$ cat config.mk
export PLATFORM = ihp-sg13g2
export DESIGN_NAME = tc2sm_conv_flat
export DESIGN_NICKNAME = d
export VERILOG_FILES = /design/src/rtl/tc2sm_conv_if.sv /design/src/rtl/tc2sm_conv.sv /design/src/flat_wrapper.sv
export SDC_FILE = /design/constraint.sdc
export NUM_CORES = 1
export LEC_CHECK = 0
export CORE_MARGIN = 30
export CORE_UTILIZATION = 55
export DETAILED_ROUTE_END_ITERATION = 8
export DONT_BUFFER_PORTS = 1
export PLACE_DENSITY = 0.73
export SETUP_SLACK_MARGIN = 0.02
export SLEW_MARGIN = 5
export SYNTH_ARGS = -nofsm -noshare
export SYNTH_HDL_FRONTEND = slang
export SYNTH_SLANG_ARGS = --single-unit
$ cat constraint.sdc
create_clock -name clk -period 1.1 [get_ports clk]
set_input_delay 0 -clock clk [delete_from_list [all_inputs] [get_ports clk]]
set_output_delay 0 -clock clk [all_outputs]
set_load 0.005 [all_outputs]
$ cat src/rtl/tc2sm_conv_if.sv
// Stream bundle for tc2sm_conv: a two's-complement input channel and a
// sign-magnitude output channel with a saturation sideband.
// Handshake: a word moves on a rising edge when valid and ready are both 1.
// A source holds data stable while valid=1 and ready=0. valid never waits on
// ready.
interface tc2sm_conv_if #(
    parameter int WIDTH = 8
);
    logic [WIDTH-1:0] data_in;
    logic             in_valid;
    logic             in_ready;
    logic [WIDTH-1:0] data_out;
    logic             sat_out;
    logic             out_valid;
    logic             out_ready;

    modport master (
        output data_in, in_valid, out_ready,
        input  in_ready, data_out, sat_out, out_valid
    );

    modport slave (
        input  data_in, in_valid, out_ready,
        output in_ready, data_out, sat_out, out_valid
    );
endinterface

$ cat src/rtl/tc2sm_conv.sv
// Two's-complement to sign-magnitude converter with a 2-entry output FIFO.
// Optional saturation counter enabled by macro TC2SM_SATCNT_EN.
module tc2sm_conv #(
    parameter int WIDTH = 8
) (
    input  logic               clk,
    input  logic               rst_n,
    tc2sm_conv_if.slave        bus,
    input  logic               clear,
    output logic [7:0]         sat_count,
    output logic [1:0]         state_dbg
);
    typedef enum logic [1:0] {
        EMPTY = 2'd0,
        ONE   = 2'd1,
        FULL  = 2'd2
    } state_t;

    state_t           state;
    state_t           state_next;
    logic             armed;
    logic [WIDTH-1:0] mem_data [2];
    logic             mem_sat  [2];
    logic             wr_ptr;
    logic             rd_ptr;
    logic             push;
    logic             pop;
    logic [WIDTH-2:0] neg_mag;
    logic [WIDTH-1:0] conv_data;
    logic             conv_sat;

    // Low bits of the negation depend only on the low input bits.
    assign neg_mag = ~bus.data_in[WIDTH-2:0] + {{(WIDTH-2){1'b0}}, 1'b1};

    always_comb begin
        conv_data = bus.data_in;
        conv_sat  = 1'b0;
        if (bus.data_in[WIDTH-1]) begin
            if (bus.data_in[WIDTH-2:0] == '0) begin
                conv_data = '1;
                conv_sat  = 1'b1;
            end else begin
                conv_data = {1'b1, neg_mag};
            end
        end
    end

    assign push = bus.in_valid && armed && (state != FULL);
    assign pop  = bus.out_ready && (state != EMPTY);

    always_ff @(posedge clk or negedge rst_n) begin
        if (!rst_n) begin
            state <= EMPTY;
            armed <= 1'b0;
        end else begin
            state <= state_next;
            armed <= 1'b1;
        end
    end

    always_comb begin
        state_next    = state;
        bus.in_ready  = armed && (state != FULL);
        bus.out_valid = (state != EMPTY);
        case (state)
            EMPTY:   if (push) state_next = ONE;
            ONE: begin
                if (push && !pop)      state_next = FULL;
                else if (pop && !push) state_next = EMPTY;
            end
            FULL:    if (pop) state_next = ONE;
            default: state_next = EMPTY;
        endcase
    end

    always_ff @(posedge clk or negedge rst_n) begin
        if (!rst_n) begin
            wr_ptr <= 1'b0;
            rd_ptr <= 1'b0;
            for (int i = 0; i < 2; i++) begin
                mem_data[i] <= '0;
                mem_sat[i]  <= 1'b0;
            end
        end else begin
            if (push) begin
                mem_data[wr_ptr] <= conv_data;
                mem_sat[wr_ptr]  <= conv_sat;
                wr_ptr           <= ~wr_ptr;
            end
            if (pop) begin
                rd_ptr <= ~rd_ptr;
            end
        end
    end

    assign bus.data_out = mem_data[rd_ptr];
    assign bus.sat_out  = mem_sat[rd_ptr];
    assign state_dbg    = state;

`ifdef TC2SM_SATCNT_EN
    logic [7:0] sat_cnt;

    // Clear takes priority; the count sticks at its maximum.
    always_ff @(posedge clk or negedge rst_n) begin
        if (!rst_n) begin
            sat_cnt <= 8'd0;
        end else if (clear) begin
            sat_cnt <= 8'd0;
        end else if (pop && bus.sat_out && (sat_cnt != 8'hFF)) begin
            sat_cnt <= sat_cnt + 8'd1;
        end
    end

    assign sat_count = sat_cnt;
`else
    logic unused_clear;

    assign unused_clear = clear;
    assign sat_count    = 8'd0;
`endif
endmodule
$ cat src/flat_wrapper.sv
// flat-port wrapper written by rule: the top's interface ports become plain ports
module tc2sm_conv_flat 
#(
    parameter int WIDTH = 8
)
  (clk, rst_n, clear, sat_count, state_dbg, bus_data_in, bus_in_valid, bus_out_ready, bus_in_ready, bus_data_out, bus_sat_out, bus_out_valid);
  tc2sm_conv_if #(.WIDTH(WIDTH)) bus_i ();
  input  logic clk;
  input  logic rst_n;
  input  logic clear;
  output logic [7:0] sat_count;
  output logic [1:0] state_dbg;
  input wire logic [$bits(bus_i.data_in)-1:0] bus_data_in;
  input wire logic [$bits(bus_i.in_valid)-1:0] bus_in_valid;
  input wire logic [$bits(bus_i.out_ready)-1:0] bus_out_ready;
  output wire logic [$bits(bus_i.in_ready)-1:0] bus_in_ready;
  output wire logic [$bits(bus_i.data_out)-1:0] bus_data_out;
  output wire logic [$bits(bus_i.sat_out)-1:0] bus_sat_out;
  output wire logic [$bits(bus_i.out_valid)-1:0] bus_out_valid;
  assign bus_i.data_in = bus_data_in;
  assign bus_i.in_valid = bus_in_valid;
  assign bus_i.out_ready = bus_out_ready;
  assign bus_in_ready = bus_i.in_ready;
  assign bus_data_out = bus_i.data_out;
  assign bus_sat_out = bus_i.sat_out;
  assign bus_out_valid = bus_i.out_valid;
  tc2sm_conv #(.WIDTH(WIDTH)) u_core (.clk(clk), .rst_n(rst_n), .bus(bus_i), .clear(clear), .sat_count(sat_count), .state_dbg(state_dbg));
endmodule
-- Word level (Yosys, flattened, before mapping)
Cells that the tools add are included.
- register bits: 23
- input port bits: 13
- $add $sub $neg: 1
- order comparisons: 3
- eq/ne operators: 6
- mux-type cells: 21
- bitwise operators: 5
- reductions and logical operators: 13
- operators by type and width (operator ; number):
    two-way mux 8 bit ; 5
    bitwise mux 16 bit ; 1
    demux 8 bit (select 1 bit) ; 1
    two-way mux 2 bit ; 4
    adder 7 x 1 -> 7 bit, second input constant ; 1
    logical AND 1 bit ; 7
    logical NOT 7 bit ; 1
    two-way mux 7 bit ; 1
    inverter 7 bit ; 1
    two-way mux 1 bit ; 6
    case mux 2 bit (3 select lines) ; 1
    >= comparator 2 bit, second input constant ; 2
    inequality test 2 x 1 -> 1 bit, second input constant ; 2
    inverter 1 -> 2 bit ; 2
    inequality test 3 x 1 -> 1 bit, second input constant ; 1
    AND reduction 3 bit ; 1
    bitwise mux 2 bit ; 1
    equality test 2 x 1 -> 1 bit, second input constant ; 1
    equality test 2 bit, second input constant ; 1
    logical NOT 1 bit ; 2
    logical NOT 2 bit ; 1
    < comparator 2 x 1 -> 1 bit, second input constant ; 1
    inequality test 2 bit, second input constant ; 1
    inverter 1 bit ; 2
    2 further kinds ; 2

-- Logic depth before layout (Yosys ltp)
Gate-level depths: netlist of run 1.
- word-level depth: 7
- depth in mapped cells: 6
- gate-level depth less buffers: 4

-- Least setup slack after synthesis of run 1
OpenSTA, ideal clock, no wires.
- kind: register to register
- from: register u_core.state[1], in the netlist u_core.state_dbg[1]
- to: register u_core.mem_data[1] in the netlist's numbering
- setup time: 128 ps
- arrival: 822 ps
- setup slack: 149 ps
- cell stages (with the launch flop): 7
- buffers on the path: 2
- period minus slack after synthesis: 951 ps
- path through: dfrbpq_1 nor2b_1 or3_1 buf_2 buf_2 nand2_1 o21ai_1
- longest elaborated chain between the ends: 2
- RTL lines (what ; line ; source):
    start, declared ; tc2sm_conv.sv:19 ; state_t state;
    start signal, assigned ; tc2sm_conv.sv:56 ; state <= state_next;
    inequality test 2 bit ; tc2sm_conv.sv:48 ; assign push = bus.in_valid && armed && (state != FULL);
    logical AND 1 bit ; tc2sm_conv.sv:48 ;
    end signal, assigned by index ; tc2sm_conv.sv:86 ; mem_data[wr_ptr] <= conv_data;
    end, declared ; tc2sm_conv.sv:22 ; logic [WIDTH-1:0] mem_data [2];
Every way passes these cells.
A chain may end at the register's enable or synchronous reset.

-- Worst setup path in the final report of run 1
- from: register u_core.state[1], in the netlist u_core.state_dbg[1]
- to: register u_core.mem_data[14] in the netlist's numbering
The elaborated chain is that of the path after synthesis.

==> results of run 1 <==
routing by layer:
layer	vias up	GRT usage, %	wire length, um
Metal5	-	0	0
Metal4	0	0	30
Metal3	13	6.12	1830
Metal2	400	8.44	2170
Metal1	480	-	-
metrics by stage:
stage | util [%] | power, mW | area, sq um | setup WS [ps]
2_1_floorplan | - | 1.91 | 2270 | 149
3_3_place_gp | 57.7 | 2.00 | 2200 | 204
3_5_place_dp | 57.7 | 2.02 | 2200 | 133
4_1_cts | 61.2 | 2.28 | 2330 | 112
5_1_grt | 62.0 | 2.38 | 2360 | 32.1
6_report | 62.0 | 2.26 | 2360 | 150
what timing repair did:
item / 4_1_cts / 5_1_grt
hold endpoints to repair: 30 / 0
setup endpoints to repair: 0 / 0
hold buffers: 5 / 0
cell families after synthesis:
group / Yosys count / share of synthesized area [%]
and+or+nand+nor: 45 / 18.0
xor gates and xnor gates: 4 / 2.61
AOI/OAI and AO/OA: 28 / 11.8
buffers and inverters: 18 / 7.11
muxes: 11 / 9.15
other: 2 / 0.654
DFF: 23 / 50.7
power by group:
part / switching [mW] / internal, mW
registers: 0.102 / 1.45
logic: 0.205 / 0.235
clock network: 0.167 / 0.0936
total: 0.475 / 1.78
cell type report:
type	count	area, sq um
clock buffer	5	45.4
clock inverter	1	5.44
fill	192	1450
inverter	3	16.3
multi-input combinational	88	922
sequential	23	1130
tie	9	65.3
timing repair buffer	18	176
state kept, by name (all words and copies together), names as in the netlist:
name,count
u_core.wr_ptr,1
u_core.mem_data,16
u_core.armed,1
u_core.rd_ptr,1
u_core.mem_sat,2
u_core.state_dbg,2
placed cells by master, fill, tap and decap left out, types with 2 or more instances in the layout:
cell type	instances
a21oi_1	5
or3_1	2
and2_1	2
inv_1	4
nand2_1	20
dfrbpq_1	23
nor2b_1	3
nand3_1	3
a21o_1	2
mux2_2	2
buf_2	5
mux2_1	9
nor2_1	6
xnor2_1	3
dlygate4sd3_1	5
o21ai_1	21
buf_1	13
tielo	8
nor4_1	2
nand2b_1	2
worst max path at each step:
stage                                    from                  end  slack (ps)  depth (start not counted)
final                     u_core.state_dbg[1]  u_core.mem_data[14]         150                          5
after global routing      u_core.state_dbg[1]  u_core.mem_data[14]          30                          5
after CTS                 u_core.state_dbg[1]  u_core.mem_data[14]         110                          5
after detailed placement  u_core.state_dbg[1]  u_core.mem_data[14]         130                          5
after global placement    u_core.state_dbg[1]  u_core.mem_data[15]         200                          5
after floorplan           u_core.state_dbg[1]   u_core.mem_data[1]         150                          6
critical path, cell delays in order, from the launching register on:
cell and delay [ps]:
dfrbpq_1 190, nor2b_1 140, or3_1 160, buf_1 180, nand2_1 100, o21ai_1 50
==> out/results.ini, run 1 <==
[sta]
rsz0062_at_grt=no
drv_fanout=0
clock.fmax_mhz=1050
finalCritPeriodShare_pct=86.4
clock-skew-final_ps=4.93
holdWs_ps=17.4
finalSetupViolCount=0
slew_violations=0
fin_crit_ps=950
setup_tns_ps=0
relSlewSlack_pct=90.9
timing_worst_slew_pin_value_ps=229
finalHoldViolations=0

[layout]
area_delta_synth_final_pct=6.13
fin_cells=147
drive_gt1_share_pct=6.12
antenna_cells=0
finish.net_count=161

[clock_tree]
cts_setup_buffers=0
clkLatencyLatePin_ps=200
h-tree-depth=2
root_buffer=buf_2
tritoncts=built
cts_made_buffers=5
cts_resized=0
cts_buffer_depth=2
clkSinkCount=23
cts.reportedPaths.clkPinSlew_ps=60

[floorplanning]
dieArea_sq_um=15300
pin_count=34
taps=0
start_util_pct=58.4
design.core.area_sq_um=3800
die_w_um=124
fp.dieH_um=124
num_rows=16

[routing]
post_drt_via_cell_ratio=6.07
wl_um=4040
drt_iter0_drc=46
dr.pass1.iters=4
drc=0
num_vias=893
ant_nets=0
wire_per_inst_um=27.5

[place]
gp_congestion=0.536
io_buffers=0
dp_hpwl_um=3150
dp.cells=132

[job]
max-cap-violations=0

[power]
powerDensity_nw_per_um2=958
p_leak_nw=103
ir_drop_mv=5.76

[global_routing]
grt_pass1_wl_um=5940
antenna_found_initial=0
grt_max_degree=24
overflow=0
grt_pass1_vias=885
track_usage_pct=3.58

[setup_path]
worst_r2r_endpoint=u_core.mem_data[14]
startpoint_type=flip-flop
endpoint_kind=flip-flop
worstRegToRegCells=5
worstPathArrival_ps=1020
worstPathMaxFanout=8
crit_type=reg -> reg
timing.rr.start=u_core.state_dbg[1]
required_ps=1170
rrSetupSlack_ps=150

[synth]
synth.avg_cell_area_sq_um=17.0
synth_top_area_cell=dfrbpq_1
yosysTopAreaCellShare_pct=50.7
yosysMostFrequentCell=dfrbpq_1
synthTopCellsByCount=dfrbpq_1 (23), o21ai_1 (21), nand2_1 (20), buf_1 (9), mux2_1 (9)
syn_inst=131
netlist_area_sq_um=2220
synth_area_leaders=dfrbpq_1 (51%), o21ai_1 (8.6%), mux2_1 (7.4%)
yosys_register_bits=23
seq_area_frac_synth_pct=50.7
ys_types=27
yosys_warnings=1
synth_flop_cell=dfrbpq_1

[min_path]
hold_class=in -> reg
hold_end=u_core.state_dbg[0]
holdCritStartpoint=bus_out_ready
min_path_cells=3

[status]
outcome=finished, final reports clean

(Power assumes the default switching activity.)
==> inputs of run 2 (changes only) <==
==> constraint.sdc (replaced) <==
create_clock -name clk -period 0.95 [get_ports clk]
set_input_delay 0 -clock clk [delete_from_list [all_inputs] [get_ports clk]]
set_output_delay 0 -clock clk [all_outputs]
set_load 0.005 [all_outputs]
==> run 2 against run 1 <==
  * Via count increased by 3.4%
  * First-iteration DRC count up 22%
  * Critical path depth shrank 1
  * Fmax rose by 7.0%
  * Register-to-register slack worse by 90 ps
  * Highest routed layer unchanged
  * Wire length is 2.5% higher
  * Sequential cell count did not move
==> out/results.ini, run 2 (synthesized netlist as in run 1, its figures left out) <==
[layout]
largest_reg_flops=16  ; unchanged
top_register=u_core.mem_data
finish.net_count=168  ; +4.3%
area_delta_synth_final_pct=9.48
layout_common_cells=dfrbpq_1 (23), o21ai_1 (21), nand2_1 (20)
drive_gt1_share_pct=10.4  ; +4.3 points
layout_commonest_cell=dfrbpq_1
design_area_sq_um=2430  ; +3.2%
antenna_cells=0  ; unchanged

[routing]
num_vias=923  ; +3.4%
post_drt_via_cell_ratio=5.99  ; -1.3%
drt_iter0_drc=56  ; +22%
dr.pass1.iters=4  ; unchanged
metal3_wirelength_um=1920  ; +4.8%
wl_um=4140  ; +2.5%
drc=0  ; unchanged
wire_per_inst_um=26.9  ; -2.2%
ant_nets=0  ; unchanged
dr_wl_metal4_um=78  ; +160%
metal2_length_um=2130  ; -1.7%

[sta]
timing_worst_slew_pin_value_ps=213  ; -15.8 ps
finalSetupViolCount=0  ; unchanged
drv_fanout=0  ; unchanged
rsz0062_at_grt=no
finalHoldViolations=0  ; unchanged
relSlewSlack_pct=91.5  ; +0.63 points
clock.fmax_mhz=1130  ; +7.0%
slew_violations=0  ; unchanged
clock-skew-final_ps=2.62  ; -2.30 ps
finalCritPeriodShare_pct=93.5  ; +7.1 points
fin_crit_ps=888  ; -61.9 ps
setup_tns_ps=0  ; unchanged

[floorplanning]
num_rows=16  ; unchanged
start_util_pct=58.4  ; unchanged
fp.dieH_um=124  ; unchanged
pin_count=34  ; unchanged
design.core.area_sq_um=3800  ; unchanged
die_w_um=124  ; unchanged
taps=0  ; unchanged
dieArea_sq_um=15300  ; unchanged

[min_path]
min_path_cells=2  ; -1
hold_class=in -> reg

[power]
p_comb_share_pct=21.2  ; +1.7 points
p_switching_mw=0.563  ; +19%
power.internal_mw=2.08  ; +17%
powerDensity_nw_per_um2=1090  ; +13%
ir_drop_mv=7.02  ; +22%
seqPwrFrac_pct=67.6  ; -1.3 points
pwr-share-clk_pct=11.2  ; -0.4 points
switching_share_pct=21.3  ; +0.27 points
p_leak_nw=97.9  ; -5.0%

[place]
io_buffers=0  ; unchanged
gp_congestion=0.537  ; +0.15%
dp_hpwl_um=3210  ; +1.9%
place_area_sq_um=2210  ; +0.83%

[setup_path]
path_delay_family=simple AND/OR/NAND/NOR gates
worstPathArrival_ps=950  ; -70 ps
cp_cell_sequence=nand2_1 > or3_1 > buf_2 > o21ai_1
required_ps=1010  ; -160 ps
path_buf_inv=1  ; unchanged
slowest_stage=dfrbpq_1
crit_type=reg -> reg
startpoint_type=flip-flop
critical_path.max_stage_delay_ps=220  ; +30 ps
endpoint_kind=flip-flop
worstPathMaxFanout=8  ; unchanged
crit_cells=4  ; -1
worstRegToRegCells=4  ; -1

[clock_tree]
h-tree-depth=2  ; unchanged
root_buffer=buf_2
clkLatencyLatePin_ps=200  ; about the same
clkSinkCount=23  ; unchanged
cts_buffer_depth=2  ; unchanged
cts.reportedPaths.clkPinSlew_ps=60  ; about the same
cts_made_buffers=5  ; unchanged
tritoncts=built

[global_routing]
gr-usage-metal4_pct=0  ; unchanged
grt_pass1_wl_um=6030  ; +1.4%
antenna_found_initial=0  ; unchanged
grtUsagemetal2_pct=8.68  ; +0.24 points
grt_max_degree=24  ; unchanged
grtUsagemetal3_pct=6.05  ; -0.069 points
track_usage_pct=3.61  ; +0.032 points
overflow=0  ; unchanged
top_usage_layer=Metal2
grt_pass1_vias=920  ; +4.0%

[status]
outcome=finished, final reports clean

[job]
max-cap-violations=0  ; unchanged

## run 2: final timing paths
path | slack [ps] | end | from
worst min-delay path | 10 | u_core.mem_data[5] | bus_data_in[5]
worst min register to register | 290 | u_core.mem_data[7] | u_core.mem_data[7]
worst max-delay path | 60 | u_core.mem_data[8] | u_core.armed
min in group asynchronous | 400 | u_core.state_dbg[1] | rst_n
max in group asynchronous | 270 | u_core.mem_data[13] | rst_n
worst max register to register | 60 | u_core.mem_data[8] | u_core.armed
## run 2: final cells by class
| class | count | area, sq um |
|---|---|---|
| clock buffer | 5 | 45.4 |
| clock inverter | 1 | 5.44 |
| fill | 193 | 1370 |
| inverter | 3 | 16.3 |
| multi-input combinational | 88 | 925 |
| sequential | 23 | 1130 |
| tie | 9 | 65.3 |
| timing repair buffer | 25 | 247 |
## run 2: per-layer routing
layer | up-vias | part of all wire (%)
Metal1 | 487 | -
Metal2 | 422 | 52
Metal3 | 14 | 46
Metal4 | 0 | 1.9
Metal5 | - | 0
## run 2: per-stage QoR
step | std cells | hold slack (ps) | setup WS (ps) | utilization, % | total power [mW]
after floorplan | 138 | 55.9 | 47.9 | - | 2.21
after global placement | 133 | 59.3 | 63.3 | 58.2 | 2.32
after detailed placement | 133 | 62.7 | 41.3 | 58.2 | 2.35
after CTS | 144 | 4.27 | 16.5 | 61.7 | 2.65
after global routing | 154 | 5.34 | 24.3 | 63.9 | 2.77
final | 154 | 11.4 | 61.6 | 63.9 | 2.64
## run 2: power groups by stage
stage / Combinational, mW / Sequential (mW) / Clock (mW)
after global routing: 0.628 / 1.80 / 0.343
after CTS: 0.561 / 1.79 / 0.307
after detailed placement: 0.536 / 1.81 / 0
after global placement: 0.520 / 1.80 / 0
after floorplan: 0.436 / 1.77 / 0
final: 0.559 / 1.79 / 0.297
## run 2: repair_timing
action / CTS / global route
endpoints found under the setup margin: 2 / 15
pin swaps: 0 / 2
setup buffers: 0 / 5
hold buffers: 5 / 1
gates resized for setup: 0 / 2
endpoints found under the hold margin: 29 / 1
==> inputs of run 3 (changes only) <==
==> constraint.sdc (replaced) <==
create_clock -name clk -period 0.9 [get_ports clk]
set_input_delay 0 -clock clk [delete_from_list [all_inputs] [get_ports clk]]
set_output_delay 0 -clock clk [all_outputs]
set_load 0.005 [all_outputs]
==> run 3 against run 2 <==
  * Critical path depth unchanged
  * Clock power increased by 7.1%
  * Worst hold slack improved by 11 ps
  * Register-to-register slack about the same
  * Combinational power increased by 9.8%
  * Worst setup slack got worse by 12 ps
  * Die area unchanged
==> out/results.ini, run 3 (synthesized netlist as in run 1, its figures left out) <==
[routing]
post_drt_via_cell_ratio=6.10  ; +1.8%
wire_per_inst_um=27.7  ; +3.0%
drt_iter0_drc=57  ; +1.8%
num_vias=921  ; -0.22%
metal3_wirelength_um=1970  ; +2.6%
drc=0  ; unchanged
metal2_length_um=2090  ; -2.1%
dr.pass1.iters=4  ; unchanged
wl_um=4180  ; +1.0%
dr_wl_metal4_um=115  ; +47%
ant_nets=0  ; unchanged

[sta]
slew_violations=0  ; unchanged
clock-skew-final_ps=6.21  ; +3.58 ps
relSlewSlack_pct=90.7  ; -0.80 points
finalSetupViolCount=0  ; unchanged
setup_tns_ps=0  ; unchanged
finalCritPeriodShare_pct=94.5  ; +0.97 points
clock.fmax_mhz=1180  ; +4.5%
drv_fanout=0  ; unchanged
fin_crit_ps=850  ; -38.0 ps
finalHoldViolations=0  ; unchanged
timing_worst_slew_pin_value_ps=233  ; +20.0 ps
rsz0062_at_grt=yes

[floorplanning]
taps=0  ; unchanged
num_rows=16  ; unchanged
design.core.area_sq_um=3800  ; unchanged
die_w_um=124  ; unchanged
start_util_pct=58.4  ; unchanged
fp.dieH_um=124  ; unchanged
pin_count=34  ; unchanged
dieArea_sq_um=15300  ; unchanged

[power]
powerDensity_nw_per_um2=1140  ; +5.3%
ir_drop_mv=6.28  ; -11%
seqPwrFrac_pct=66.9  ; -0.7 points
power.internal_mw=2.22  ; +6.8%
p_leak_nw=97.5  ; -0.39%
p_comb_share_pct=21.8  ; +0.6 points
p_switching_mw=0.596  ; +5.9%
switching_share_pct=21.2  ; -0.14 points
pwr-share-clk_pct=11.3  ; about the same

[min_path]
hold_end=u_core.mem_data[13]
holdCritStartpoint=bus_data_in[4]
hold_class=in -> reg
min_path_cells=3  ; +1

[layout]
top_register=u_core.mem_data
fin_cells=151  ; -1.9%
largest_reg_flops=16  ; unchanged
finish.net_count=165  ; -1.8%
antenna_cells=0  ; unchanged
area_delta_synth_final_pct=10.8
layout_common_cells=o21ai_1 (21), dfrbpq_1 (21), nand2_1 (19)
design_area_sq_um=2460  ; +1.2%
drive_gt1_share_pct=13.9  ; +3.5 points

[job]
max-cap-violations=0  ; unchanged

[clock_tree]
clkSinkCount=23  ; unchanged
clkLatencyLatePin_ps=190  ; about the same
cts_buffer_depth=2  ; unchanged
tritoncts=built
cts.reportedPaths.clkPinSlew_ps=70  ; about the same
h-tree-depth=2  ; unchanged
root_buffer=buf_2
cts_made_buffers=5  ; unchanged

[setup_path]
worstPathArrival_ps=910  ; -40 ps
worstPathMaxFanout=8  ; unchanged
startpoint_type=flip-flop
crit_type=reg -> reg
worst_r2r_endpoint=u_core.mem_data[13]
timing.rr.start=u_core.armed
required_ps=960  ; -50 ps
worstRegToRegCells=4  ; unchanged
rrSetupSlack_ps=50  ; about the same
endpoint_kind=flip-flop

[global_routing]
overflow=0  ; unchanged
grt_max_degree=24  ; unchanged
antenna_found_initial=0  ; unchanged
grt_pass1_vias=955  ; +3.8%
track_usage_pct=3.75  ; +0.14 points
grt_pass1_wl_um=6410  ; +6.3%

[place]
io_buffers=0  ; unchanged
dp.cells=135  ; +1.5%
dp_hpwl_um=3260  ; +1.5%
place_area_sq_um=2260  ; +2.0%
gp_congestion=0.543  ; +1.2%

[status]
outcome=finished, final reports clean

-- run 3: stage by stage --
| step | total power [mW] | util (%) | worst slack, ps | hold WS [ps] |
|---|---|---|---|---|
| 6_report | 2.82 | 64.7 | 49.6 | 22.8 |
| 5_1_grt | 2.97 | 64.7 | 3.24 | 14.5 |
| 4_1_cts | 2.83 | 63.3 | 20.0 | 14.0 |
| 3_5_place_dp | 2.50 | 59.4 | 19.8 | 67.7 |
| 3_3_place_gp | 2.46 | 59.4 | 79.8 | 59.2 |
| 2_1_floorplan | 2.34 | - | 41.7 | 55.8 |
-- run 3: power by group through the flow --
| stage | sequential (mW) | clock, mW | combinational (mW) |
|---|---|---|---|
| after floorplan | 1.87 | 0 | 0.466 |
| after global placement | 1.90 | 0 | 0.563 |
| after detailed placement | 1.91 | 0 | 0.584 |
| after CTS | 1.88 | 0.325 | 0.617 |
| after global routing | 1.90 | 0.367 | 0.698 |
| final | 1.88 | 0.318 | 0.614 |
-- run 3: critical path, cell delays in order (launching register included) --
cell and delay, ps:
dfrbpq_2 210, nand2_2 70, or3_2 240, buf_8 110, o21ai_1 90
-- run 3: area by class of cell --
type                       instances  area (sq um)
clock buffer                       5          45.4
timing repair buffer              22           265
sequential                        23          1130
clock inverter                     1          5.44
inverter                           3          16.3
tie                                9          65.3
fill                             195          1340
multi-input combinational         88           933
-- run 3: how the worst max path moves through the flow --
stage,from,to,cells after the start
finish,u_core.armed,u_core.mem_data[13],4
CTS,rst_n,u_core.mem_data[5],1
floorplan,u_core.state_dbg[1],u_core.mem_data[14],6
detailed placement,u_core.armed,u_core.mem_data[2],4
global placement,u_core.armed,u_core.mem_data[6],4
global route,u_core.state_dbg[1],u_core.mem_data[2],4
-- run 3: repair_timing --
action | CTS | global route
endpoints found under the hold margin | 29 | 0
hold buffers | 5 | 0
pin swaps | 1 | 3
gates resized for setup | 4 | 4
gates cloned | 0 | 0
setup buffers | 0 | 1
setup endpoints to repair | 2 | 18
-- run 3: layer usage --
metal | GRT usage (%) | share of wire (%)
Metal5 | 0 | 0
Metal4 | 0 | 2.8
Metal3 | 6.32 | 47
Metal2 | 8.97 | 50
